$ cat config.mk
export PLATFORM = ihp-sg13g2
export DESIGN_NAME = regfile_wb_arbiter
export DESIGN_NICKNAME = d
export VERILOG_FILES = /design/src/rtl/regfile_wb_arbiter.sv
export SDC_FILE = /design/constraint.sdc
export NUM_CORES = 1
export LEC_CHECK = 0
export ABC_CLOCK_PERIOD_IN_PS = 1350
export BUFFER_PORTS_ARGS = -buffer_cell sg13g2_buf_2
export CORE_MARGIN = 20
export CORE_UTILIZATION = 50
export DETAILED_ROUTE_END_ITERATION = 10
export PLACE_DENSITY = 0.78
export SLEW_MARGIN = 0
export SYNTH_ARGS = -nofsm -noshare
export SYNTH_HDL_FRONTEND = slang
export SYNTH_SLANG_ARGS = --single-unit
export TNS_END_PERCENT = 50
$ cat constraint.sdc
create_clock -name clk -period 1.35 [get_ports clk]
set_input_delay 0.135 -clock clk [delete_from_list [all_inputs] [get_ports clk]]
set_output_delay 0.135 -clock clk [all_outputs]
set_load 0.01 [all_outputs]
$ cat src/rtl/regfile_wb_arbiter.sv
// regfile_wb_arbiter
//   Shares the single register-file write port (wa3/we3/wd3) between the ALU
//   and load write-back paths. Each cycle a registered round-robin pointer
//   picks one requester, and that request is committed one cycle later.
//   Writes to PC_ADDR are steered to the PC write path instead, because the
//   register file sources that index externally. A pending-write scoreboard
//   drives the decode read-hazard flag.
//
// Ports
//   clk, reset_n                 clock (rising edge), async active-low reset
//   alu_valid/addr/data, ready   ALU write-back request and handshake
//   mem_valid/addr/data, ready   load write-back request and handshake
//   alloc_valid, alloc_addr      issue marks a destination register pending
//   ra1, ra2                     decode read addresses
//   hazard                       ra1 or ra2 has an outstanding write
//   wa3, we3, wd3                register-file write port
//   pc_we, pc_wd                 PC write strobe and data
//   pending                      scoreboard, bit i = write to Ri outstanding
//   unalloc_wr                   committed write to a non-pending register
//
// Round-robin pointer
//   state  | meaning
//   RR_ALU | ALU wins when both requesters are valid
//   RR_MEM | MEM wins when both requesters are valid
module regfile_wb_arbiter #(
  parameter int DATA_W  = 32,
  parameter int ADDR_W  = 4,
  parameter int NREG    = 16,
  parameter int PC_ADDR = 15
) (
  input  logic              clk,
  input  logic              reset_n,
  input  logic              alu_valid,
  input  logic [ADDR_W-1:0] alu_addr,
  input  logic [DATA_W-1:0] alu_data,
  output logic              alu_ready,
  input  logic              mem_valid,
  input  logic [ADDR_W-1:0] mem_addr,
  input  logic [DATA_W-1:0] mem_data,
  output logic              mem_ready,
  input  logic              alloc_valid,
  input  logic [ADDR_W-1:0] alloc_addr,
  input  logic [ADDR_W-1:0] ra1,
  input  logic [ADDR_W-1:0] ra2,
  output logic              hazard,
  output logic [ADDR_W-1:0] wa3,
  output logic              we3,
  output logic [DATA_W-1:0] wd3,
  output logic              pc_we,
  output logic [DATA_W-1:0] pc_wd,
  output logic [NREG-1:0]   pending,
  output logic              unalloc_wr
);

  localparam logic [ADDR_W-1:0] PC_IDX = ADDR_W'(PC_ADDR);

  typedef enum logic {RR_ALU = 1'b0, RR_MEM = 1'b1} rr_t;

  rr_t               rr_q, rr_d;
  logic              grant_alu, grant_mem, grant;
  logic [ADDR_W-1:0] sel_addr;
  logic [DATA_W-1:0] sel_data;
  logic              sel_pc;
  logic [ADDR_W-1:0] commit_addr;
  logic              commit;
  logic [NREG-1:0]   pending_d;

  always_ff @(posedge clk or negedge reset_n) begin
    if (!reset_n) rr_q <= RR_ALU;
    else          rr_q <= rr_d;
  end

  // Grants are gated by reset_n so no handshake is reported while in reset.
  always_comb begin
    rr_d      = rr_q;
    grant_alu = 1'b0;
    grant_mem = 1'b0;
    if (reset_n) begin
      if (alu_valid && (!mem_valid || rr_q == RR_ALU)) grant_alu = 1'b1;
      else if (mem_valid)                              grant_mem = 1'b1;
    end
    if (grant_alu)      rr_d = RR_MEM;
    else if (grant_mem) rr_d = RR_ALU;
  end

  assign alu_ready = grant_alu;
  assign mem_ready = grant_mem;
  assign grant     = grant_alu | grant_mem;
  assign sel_addr  = grant_alu ? alu_addr : mem_addr;
  assign sel_data  = grant_alu ? alu_data : mem_data;
  assign sel_pc    = (sel_addr == PC_IDX);

  // commit_addr tracks the target of every commit, including PC writes,
  // since wa3 must hold its previous value across a PC redirect.
  always_ff @(posedge clk or negedge reset_n) begin
    if (!reset_n) begin
      we3         <= 1'b0;
      wa3         <= '0;
      wd3         <= '0;
      pc_we       <= 1'b0;
      pc_wd       <= '0;
      commit_addr <= '0;
    end else begin
      we3   <= grant & ~sel_pc;
      pc_we <= grant & sel_pc;
      if (grant) commit_addr <= sel_addr;
      if (grant && !sel_pc) begin
        wa3 <= sel_addr;
        wd3 <= sel_data;
      end
      if (grant && sel_pc) pc_wd <= sel_data;
    end
  end

  assign commit = we3 | pc_we;

  // Clear first, then set, so a same-edge re-allocation keeps the bit.
  always_comb begin
    pending_d = pending;
    if (commit)      pending_d[commit_addr] = 1'b0;
    if (alloc_valid) pending_d[alloc_addr]  = 1'b1;
  end

  always_ff @(posedge clk or negedge reset_n) begin
    if (!reset_n) pending <= '0;
    else          pending <= pending_d;
  end

  assign unalloc_wr = commit & ~pending[commit_addr];
  assign hazard     = pending[ra1] | pending[ra2];

endmodule

==> results of run 1 <==
## final timing paths
path                                     start     endpoint  cells after the start  slack (ns)
worst max-delay path            commit_addr[0]   unalloc_wr                      4        0.01
worst min-delay path             alloc_addr[3]  pending[14]                      3        0.04
min in group asynchronous              reset_n       wd3[1]                      2        0.16
worst min register to register          wa3[2]       wa3[2]                      2        0.30
max in group asynchronous              reset_n  pending[10]                      5        0.49
worst max register to register            rr_q    pc_wd[29]                      6        0.08
## routing by layer
layer | routed length (um) | part of all wire (%) | GRT usage (%)
Metal5 | 6 | 0.033 | 0
Metal4 | 475 | 2.6 | 0.226
Metal3 | 7990 | 44 | 13.5
Metal2 | 9800 | 54 | 22.4
## through the flow
step                instances  TNS [ns]  utilization [%]
finish                    535         0             63.2
global placement          511         0             60.3
floorplan                 321         0                -
detailed placement        511         0             60.3
global route              535   -0.0686             63.2
CTS                       535   -0.0150             63.1
## flip-flops by register name, indices dropped and copies added, names as in the netlist
name         cells
pending         16
wd3             32
wa3              4
pc_we            1
rr_q             1
commit_addr      4
we3              1
pc_wd           32
## layout by cell type (no fill, tap or decap), types with 6 or more instances in the layout
master,instances
sg13g2_buf_2,189
sg13g2_mux2_1,95
sg13g2_dfrbpq_1,88
sg13g2_o21ai_1,37
sg13g2_buf_1,23
sg13g2_buf_8,16
sg13g2_mux4_1,15
sg13g2_inv_1,13
sg13g2_nand2b_1,10
sg13g2_nand2_1,6
## synth_stat cells
library cell,number
sg13g2_nand4_1,1
sg13g2_or2_1,5
sg13g2_buf_4,1
sg13g2_buf_2,1
sg13g2_mux2_1,95
sg13g2_and4_1,1
sg13g2_buf_8,6
sg13g2_nand3b_1,1
sg13g2_a22oi_1,3
sg13g2_nand2_1,6
sg13g2_nand2b_1,10
sg13g2_nand2_2,2
sg13g2_nand3_1,2
sg13g2_buf_1,8
sg13g2_and2_2,1
sg13g2_nor2b_1,2
sg13g2_dfrbpq_1,91
sg13g2_a21o_1,3
sg13g2_a21oi_1,4
sg13g2_inv_1,8
sg13g2_inv_16,1
sg13g2_a21oi_2,1
sg13g2_nor2_1,3
sg13g2_and3_1,1
sg13g2_mux2_2,5
sg13g2_buf_16,6
sg13g2_or3_1,1
sg13g2_o21ai_1,37
sg13g2_mux4_1,15
## logic make-up (layout without fill, tap and decap cells)
group	after synthesis	count (layout)
mux	115	115
flops	91	91
simple gates	36	36
buf+inv	31	245
compound gates	48	48
## what timing repair did
item / 4_1_cts / 5_1_grt
gates resized for setup: 1 / 6
hold buffers: 1 / 0
endpoints found under the hold margin: 1 / 0
setup buffers: 1 / 0
setup endpoints to repair: 1 / 18
## power breakdown
group	internal [uW]	switching (uW)	total (uW)
clock	905	644	1550
sequential	4470	358	4830
combinational	944	720	1660
## layout make-up
type | count | area (sq um)
repair buffers | 214 | 1910
inverters | 9 | 78.0
clock buffers | 17 | 392
fillers | 773 | 5860
flip-flops and latches | 91 | 4460
clock inverters | 5 | 27.2
multi-input cells | 199 | 3190
## critical path: stages, from the launching register on
cell             delay, ns
sg13g2_dfrbpq_2       0.26
sg13g2_mux4_1         0.27
sg13g2_mux4_1         0.19
sg13g2_nor2b_2        0.06
sg13g2_buf_2          0.09
==> impl_results.md, run 1 <==
* Share of the yosys chip area belonging to registers at 54.3%
* Count of final max-slew check failures at 0
* Std-Cell Rows at 33
* Largest area contributor in the netlist: sg13g2_dfrbpq_1
* Placed cell area at 9600 sq um
* Outcome: complete, but fails checks
* Clock sinks at 91
* Maximum count of clock buffers along a single path at 2
* Average instance area after synthesis at 25.6 sq um
* Critical path start-end classification: flip-flop to primary output
* Leftover overflow at the end of global routing at 0
* Number of nets with antenna violations after detailed routing at 0
* Capturing element type of the critical path: primary output
* Worst rel slew slack at 90.0%
* Worst skew pair latency at 0.34 ns
* Arrival @ worst endpoint at 1.20 ns
* First-pass GRT wire length at 26,800 um
* Post-DP HPWL at 15,000 um
* Detailed Routing Iterations Pass 1 at 4
* Synthesis-to-finish area growth at 22.5%
* Top fanout value on the critical path at 5
* Number of primary I/O pins at 179
* DR iter-0 viols at 199
* Required time reported for the critical path endpoint at 1.22 ns
* Count of maximum capacitance violations at 0
* Synthesized netlist net count at 410
* Number of antenna violations at the first check in global routing at 0
* Final routed DRC violation total at 0
* Tcrit/Tclk final at 99.1%
* Clock buffers created by TritonCTS at 17
* Core outline area at 15,900 sq um
* Starting Density at 51.6%
* Final Critical Period at 1.34 ns
* DP Worst Slack at 0.00152 ns
* Final Total Pwr at 8040 uW
* Pins over their fanout limit at 1
* CTS tree: done
* H-tree levels at 4
* Final number of setup-violating endpoints at 0
* Worst voltage drop across the vdd grid at 8860 uV
* F_max at 748 MHz
* Taps Inserted at 0
* RSZ-0062 raised after global routing: yes
* Count of buffers inserted at the top-level ports at 178
* Post-Syn Area at 8220 sq um
* Fraction of post-synthesis cell area in the top cell type by area at 54.3%
* Mean number of vias per cell at 6.10
* Die Outline Area at 28,300 sq um
* Mux cell area share after synthesis at 29.1%
* Main combinational cell family by area after synthesis: multiplexers
* Root buf cell: sg13g2_buf_4
* Leakage power total at 0.444 uW
* Violated checks: max-fanout violations
* Critical path startpoint category: flip-flop
* Cell area after layout at 10,100 sq um
* Wire length reported by the detailed router at 18,300 um
* Worst path setup slack after routing at 0.0123 ns
* Clock tree skew after final layout at 0.00294 ns
* Min-Delay Path Class: primary input to flip-flop
* Share of the synthesized netlist area taken by xor and xnor gates at 0%
* Clock transition at the registers of the reported paths at 0.04 ns
* Fraction of final layout cells with drive strength greater than 1 at 41.3%
* Area contributors post-synth: sg13g2_dfrbpq_1 54%, sg13g2_mux2_1 21%, sg13g2_mux4_1 7.0%
* GPL Wtd Cong at 0.605
* Number of antenna cells inserted at 0
* Die Ht at 168 um
* Pin count of the biggest net entering global routing at 17
* Total GRT Usage at 8.75%
* Total power divided by cell area at 799 nW/um^2
* Drt wl/cell at 34.2 um
* Area fraction in and, or, nand and nor cells after synthesis at 4.06%
* Synthesized netlist cell count at 321
* Number of flip-flops and latches in the synthesized netlist at 91
* Final Hold Vio Count at 0
* Post-layout net count at 621
* Final hold slack at 0.0410 ns
* Worst Max-Slew Pin Slew at 0.251 ns
* Horiz. Die Dim at 168 um
* Total via count in the routed design at 3,264
* Complex-gate fraction of the synthesized area at 5.56%
* Count of warnings emitted by yosys at 1
* Via count of the first global-routing pass at 3,515
* Cell variety after synth at 29
(Power assumes the default switching activity.)
==> run 2: changes to the inputs <==
--- a/config.mk
+++ b/config.mk
@@ -8,4 +8,5 @@
 export ABC_CLOCK_PERIOD_IN_PS = 1350
 export BUFFER_PORTS_ARGS = -buffer_cell sg13g2_buf_2
+export CORE_ASPECT_RATIO = 1.4
 export CORE_MARGIN = 20
 export CORE_UTILIZATION = 50
==> constraint.sdc (replaced) <==
create_clock -name clk -period 1.35 [get_ports clk]
set_input_delay 0.0675 -clock clk [delete_from_list [all_inputs] [get_ports clk]]
set_output_delay 0.0675 -clock clk [all_outputs]
set_load 0.01 [all_outputs]
==> run 2 against run 1 <==
  * The run still ends with max-fanout violations unresolved
  * Highest routed layer is now Metal4
  * Global-route usage down 0.092 points
  * Utilization up 2.9 points
  * Non-clock buffer count increased by 4
  * Critical path depth did not move
==> impl_results.md, run 2 (same netlist as run 1, synthesis figures left out) <==
* Count of maximum capacitance violations at 0
* Synthesis-to-finish area growth at 28.1%
* Violated checks: max-fanout violations
* Worst rel slew slack at 89.9%
* GPL Wtd Cong at 0.601
* Tcrit/Tclk final at 95.8%
* Total power divided by cell area at 859 nW/um^2
* DR iter-0 viols at 162
* H-tree levels at 4
* Fraction of final layout cells with drive strength greater than 1 at 40.1%
* Pins over their fanout limit at 1
* Number of antenna cells inserted at 0
* Die Outline Area at 28,400 sq um
* Top fanout value on the critical path at 5
* Number of standard cells in the layout, taps in and fillers out at 539
* Worst skew pair latency at 0.29 ns
* Most common library cell in the layout ignoring fill and taps: sg13g2_buf_2
* Via count of the first global-routing pass at 3,455
* Flip-flop and latch area at 4460 sq um
* Reg-to-Reg Start: rr_q
* Number of antenna violations at the first check in global routing at 0
* Final Total Pwr at 9040 uW
* CTS tree: done
* Clock sinks at 91
* DP Worst Slack at 0.0398 ns
* Taps Inserted at 0
* Origin of the worst setup path: commit_addr[0]
* Total area of multi-input combinational cells at 3190 sq um
* Drt wl/cell at 33.5 um
* Pin count of the biggest net entering global routing at 17
* Count of buffers inserted at the top-level ports at 178
* Clock transition at the registers of the reported paths at 0.03 ns
* Cell total after placement at 513
* Core outline area at 15,900 sq um
* Critical-path cell with the highest stage delay: sg13g2_dfrbpq_1
* Total via count in the routed design at 3,272
* First-pass GRT wire length at 26,300 um
* Horiz. Die Dim at 148 um
* Final Critical Period at 1.29 ns
* Critical path start-end classification: flip-flop to primary output
* Top library cells by usage in the layout, fill and taps aside: 184 x sg13g2_buf_2, 95 x sg13g2_mux2_1, 91 x sg13g2_dfrbpq_1
* Maximum count of clock buffers along a single path at 2
* Clock tree skew after final layout at 0.00703 ns
* Final Hold Vio Count at 0
* Mean number of vias per cell at 6.07
* Critical path startpoint category: flip-flop
* Number of post-CTS setup repair buffers at 0
* Worst reg-to-reg path cell count at 6
* Final routed DRC violation total at 0
* Outcome: complete, but fails checks
* Termination of the worst setup path: unalloc_wr
* Count of final max-slew check failures at 0
* Worst voltage drop across the vdd grid at 7070 uV
* Routed Metal4 length at 535 um
* Delay of the slowest critical-path stage at 0.30 ns
* Starting Density at 51.6%
* Leakage power total at 0.426 uW
* Post-layout net count at 625
* Fill cell total of the finished layout at 742
* Setup_tns at 0 ns
* Number of nets with antenna violations after detailed routing at 0
* F_max at 773 MHz
* Capturing element type of the critical path: primary output
* Wire length on Metal3 at 7650 um
* Register-to-register path setup slack at 0.09 ns
* Detailed Routing Iterations Pass 1 at 4
* Root buf cell: sg13g2_buf_8
* Clock buffers created by TritonCTS at 17
* Beginning of the worst hold path: alloc_addr[1]
* RSZ-0062 raised after global routing: no
* Final number of setup-violating endpoints at 0
* Worst Max-Slew Pin Slew at 0.253 ns
* Dominant cell type by count on the critical path: sg13g2_mux4_1
* Worst path setup slack after routing at 0.0561 ns
* Reg-to-reg endpoint: wd3[11]
* Crit path cell chain: mux4_1, mux4_1, nor2b_1, buf_2
* Die Ht at 192 um
* Post-DP HPWL at 15,000 um
* Wire length reported by the detailed router at 18,000 um
* Std-Cell Rows at 39
* Min-Delay Path Class: primary input to flip-flop
* Arrival @ worst endpoint at 1.23 ns
* Required time reported for the critical path endpoint at 1.28 ns
* Biggest regs: pc_wd: 32 flops, wd3: 32 flops, pending: 16 flops
* Total GRT Usage at 8.66%
* Detailed-routing wirelength on Metal2 at 9860 um
* Number of primary I/O pins at 179
* Leftover overflow at the end of global routing at 0
## run 2: cell types whose count changed in the layout (fill, tap and decap cells not counted), moves of 2 or more
| cell | change |
|---|---|
| sg13g2_dfrbpq_1 | +3 |
| sg13g2_buf_16 | +16 |
| sg13g2_dfrbpq_2 | -3 |
| sg13g2_buf_2 | -5 |
| sg13g2_buf_1 | +2 |
| sg13g2_dlygate4sd3_1 | +3 |
| sg13g2_buf_8 | -11 |
## run 2: critical path, delay by kind of cell (launching register included)
| family | cells | cell delay (ns) |
|---|---|---|
| DFF | 1 | 0.30 |
| muxes | 2 | 0.48 |
| and+or+nand+nor | 1 | 0.06 |
| buffers and inverters | 1 | 0.09 |
## run 2: layer usage
metal   share of wire (%)  vias up  GRT usage, %
Metal5                  0        -             0
Metal4                3.0        0             0
Metal3                 42       90          12.9
Metal2                 55     1493          23.0
Metal1                  -     1689             -
## run 2: how the worst min path moves through the flow
stage | endpoint | slack [ns] | cells past startpoint
3_5_place_dp | pending[12] | 0.24 | 2
6_report | pending[12] | 0.04 | 4
5_1_grt | pending[12] | 0.03 | 4
4_1_cts | pending[12] | 0.02 | 4
2_1_floorplan | pending[12] | 0.15 | 1
3_3_place_gp | pending[12] | 0.24 | 2
## run 2: power by group
part	internal (uW)	switching [uW]
Combinational	957	711
Sequential	4470	342
Clock	1780	781
## run 2: layout make-up
cell class | instances | area share, %
Inverter | 9 | 0.741
Sequential cell | 91 | 42.4
Multi-Input combinational cell | 199 | 30.3
Clock buffer | 17 | 7.12
Timing Repair Buffer | 218 | 19.2
Clock inverter | 5 | 0.259
## run 2: metrics by stage
step                      hold slack, ns  util, %  cell area [sq um]
after floorplan                    0.149        -               8220
after global placement             0.242     60.8               9680
after detailed placement           0.241     60.8               9680
after CTS                         0.0209     66.1              10500
after global routing              0.0339     66.1              10500
final                             0.0381     66.1              10500
## run 2: timing repair
| action | in CTS | in global routing |
|---|---|---|
| hold buffers | 4 | 0 |
| gates resized for setup | 0 | 1 |
| hold endpoints to repair | 3 | 0 |
| setup endpoints to repair | 0 | 8 |
==> run 3: changes to the inputs <==
==> constraint.sdc (replaced) <==
create_clock -name clk -period 1.35 [get_ports clk]
set_input_delay 0.405 -clock clk [delete_from_list [all_inputs] [get_ports clk]]
set_output_delay 0.405 -clock clk [all_outputs]
set_load 0.01 [all_outputs]
==> run 3 against run 2 <==
  * The flow finishes with violations (max-fanout violations, negative setup slack)
  * Fmax shrank 17%
  * Clock power is essentially flat
  * Critical path depth is the same
  * Largest cell class unchanged
==> impl_results.md, run 3 (same netlist as run 1, synthesis figures left out) <==
* F_max at 643 MHz
* GPL Wtd Cong at 0.618
* Outcome: complete, but fails checks
* Fraction of final layout cells with drive strength greater than 1 at 44.6%
* Arrival @ worst endpoint at 1.15 ns
* Post-layout net count at 633
* Die Outline Area at 28,400 sq um
* Total via count in the routed design at 3,291
* Final number of setup-violating endpoints at 2
* Worst skew pair latency at 0.29 ns
* Violated checks: max-fanout violations, negative setup slack
* Number of standard cells in the layout, taps in and fillers out at 547
* First-pass GRT wire length at 26,600 um
* CTS tree: done
* Taps Inserted at 0
* Setup_tns at -0.381 ns
* Top fanout value on the critical path at 5
* Worst path setup slack after routing at -0.204 ns
* Number of nets with antenna violations after detailed routing at 0
* Critical path start-end classification: flip-flop to primary output
* Top library cells by usage in the layout, fill and taps aside: 185 x sg13g2_buf_2, 95 x sg13g2_mux2_1, 75 x sg13g2_dfrbpq_1
* Clock tree skew after final layout at 0.00685 ns
* Final routed DRC violation total at 0
* Clock buffers created by TritonCTS at 17
* Number of antenna violations at the first check in global routing at 0
* Tcrit/Tclk final at 115%
* Number of antenna cells inserted at 0
* Clock transition at the registers of the reported paths at 0.03 ns
* Worst rel slew slack at 89.8%
* Clock sinks at 91
* Min-Delay Path Class: primary input to flip-flop
* Leftover overflow at the end of global routing at 0
* Capturing element type of the critical path: primary output
* Drt wl/cell at 33.7 um
* Synthesis-to-finish area growth at 31.1%
* Worst voltage drop across the vdd grid at 7280 uV
* Biggest regs: pc_wd: 32 flops, wd3: 32 flops, pending: 16 flops
* Critical path startpoint category: flip-flop
* Mean number of vias per cell at 6.02
* Via count of the first global-routing pass at 3,501
* Wire length reported by the detailed router at 18,400 um
* Core outline area at 15,900 sq um
* Number of primary I/O pins at 179
* Placed cell area at 9940 sq um
* Leakage power total at 0.417 uW
* Total GRT Usage at 8.79%
* Fin util at 67.6%
* Horiz. Die Dim at 148 um
* Cell area after layout at 10,800 sq um
* Maximum count of clock buffers along a single path at 2
* Pin count of the biggest net entering global routing at 17
* Cell total after placement at 524
* RSZ-0062 raised after global routing: yes
* Count of maximum capacitance violations at 0
* Count of final max-slew check failures at 0
* Total power divided by cell area at 850 nW/um^2
* DR iter-0 viols at 171
* Die Ht at 192 um
* Root buf cell: sg13g2_buf_8
* Worst Max-Slew Pin Slew at 0.255 ns
* Count of buffers inserted at the top-level ports at 178
* Required time reported for the critical path endpoint at 0.95 ns
* Final Hold Vio Count at 0
* Detailed Routing Iterations Pass 1 at 4
* Final Critical Period at 1.55 ns
* H-tree levels at 4
* Pins over their fanout limit at 1
* Post-DP HPWL at 15,300 um
* Std-Cell Rows at 39
* Starting Density at 51.6%
* Most common library cell in the layout ignoring fill and taps: sg13g2_buf_2
-- run 3: cell types whose count changed in the layout (fill, tap and decap cells not counted) --
| cell | previous run | this run |
|---|---|---|
| sg13g2_buf_16 | 16 | 19 |
| sg13g2_dfrbpq_2 | 0 | 16 |
| sg13g2_buf_4 | 1 | 5 |
| sg13g2_inv_2 | 0 | 1 |
| sg13g2_inv_1 | 13 | 12 |
| sg13g2_buf_8 | 5 | 8 |
| sg13g2_dlygate4sd3_1 | 4 | 0 |
| sg13g2_dfrbpq_1 | 91 | 75 |
| sg13g2_buf_1 | 25 | 26 |
| sg13g2_buf_2 | 184 | 185 |
-- run 3: final timing paths --
path	cells past startpoint	start	end	slack, ns
hold reg to reg	2	wa3[1]	wa3[1]	0.30
setup reg to reg	6	rr_q	pc_wd[23]	0.24
max in group asynchronous	5	reset_n	wa3[1]	0.33
setup / recovery	4	commit_addr[0]	unalloc_wr	-0.20
min in group asynchronous	2	reset_n	rr_q	0.41
hold / removal	2	alloc_addr[0]	pending[12]	0.28
-- run 3: metrics by stage --
stage	power, uW	setup WS, ns	hold slack (ns)
after global routing	9480	-0.264	0.269
after floorplan	5660	-0.0283	0.299
after global placement	6510	-0.199	0.288
final	9150	-0.204	0.283
after CTS	9200	-0.224	0.260
after detailed placement	6570	-0.216	0.290
-- run 3: layer usage --
metal	global-route usage, %	wire length [um]
Metal2	22.6	10000
Metal3	13.3	7920
Metal4	0.442	482
Metal5	0	0
-- run 3: critical path, stage by stage (launching register included) --
cell and delay (ns):
sg13g2_dfrbpq_2 0.25, sg13g2_mux4_1 0.26, sg13g2_mux4_1 0.20, sg13g2_nor2b_1 0.06
sg13g2_buf_2 0.10
-- run 3: area by class of cell --
class,count,area (sq um)
repair buffers,226,2240
clock inverters,5,27.2
inverters,9,79.8
multi-input cells,199,3190
fillers,727,5150
clock buffers,17,749
flip-flops and latches,91,4490
-- run 3: power by group --
part	total, uW	internal, uW	switching [uW]
Combinational	1700	981	723
Clock	2580	1780	793
Sequential	4870	4510	364
Total	9150	7270	1880
-- run 3: timing repair --
item                                    in CTS  in global routing
endpoints found under the setup margin       3                  3
hold endpoints to repair                     0                  0
hold buffers                                 0                  0
gates resized for setup                     12                  7
setup buffers                                1                  0
pin swaps                                    1                  0
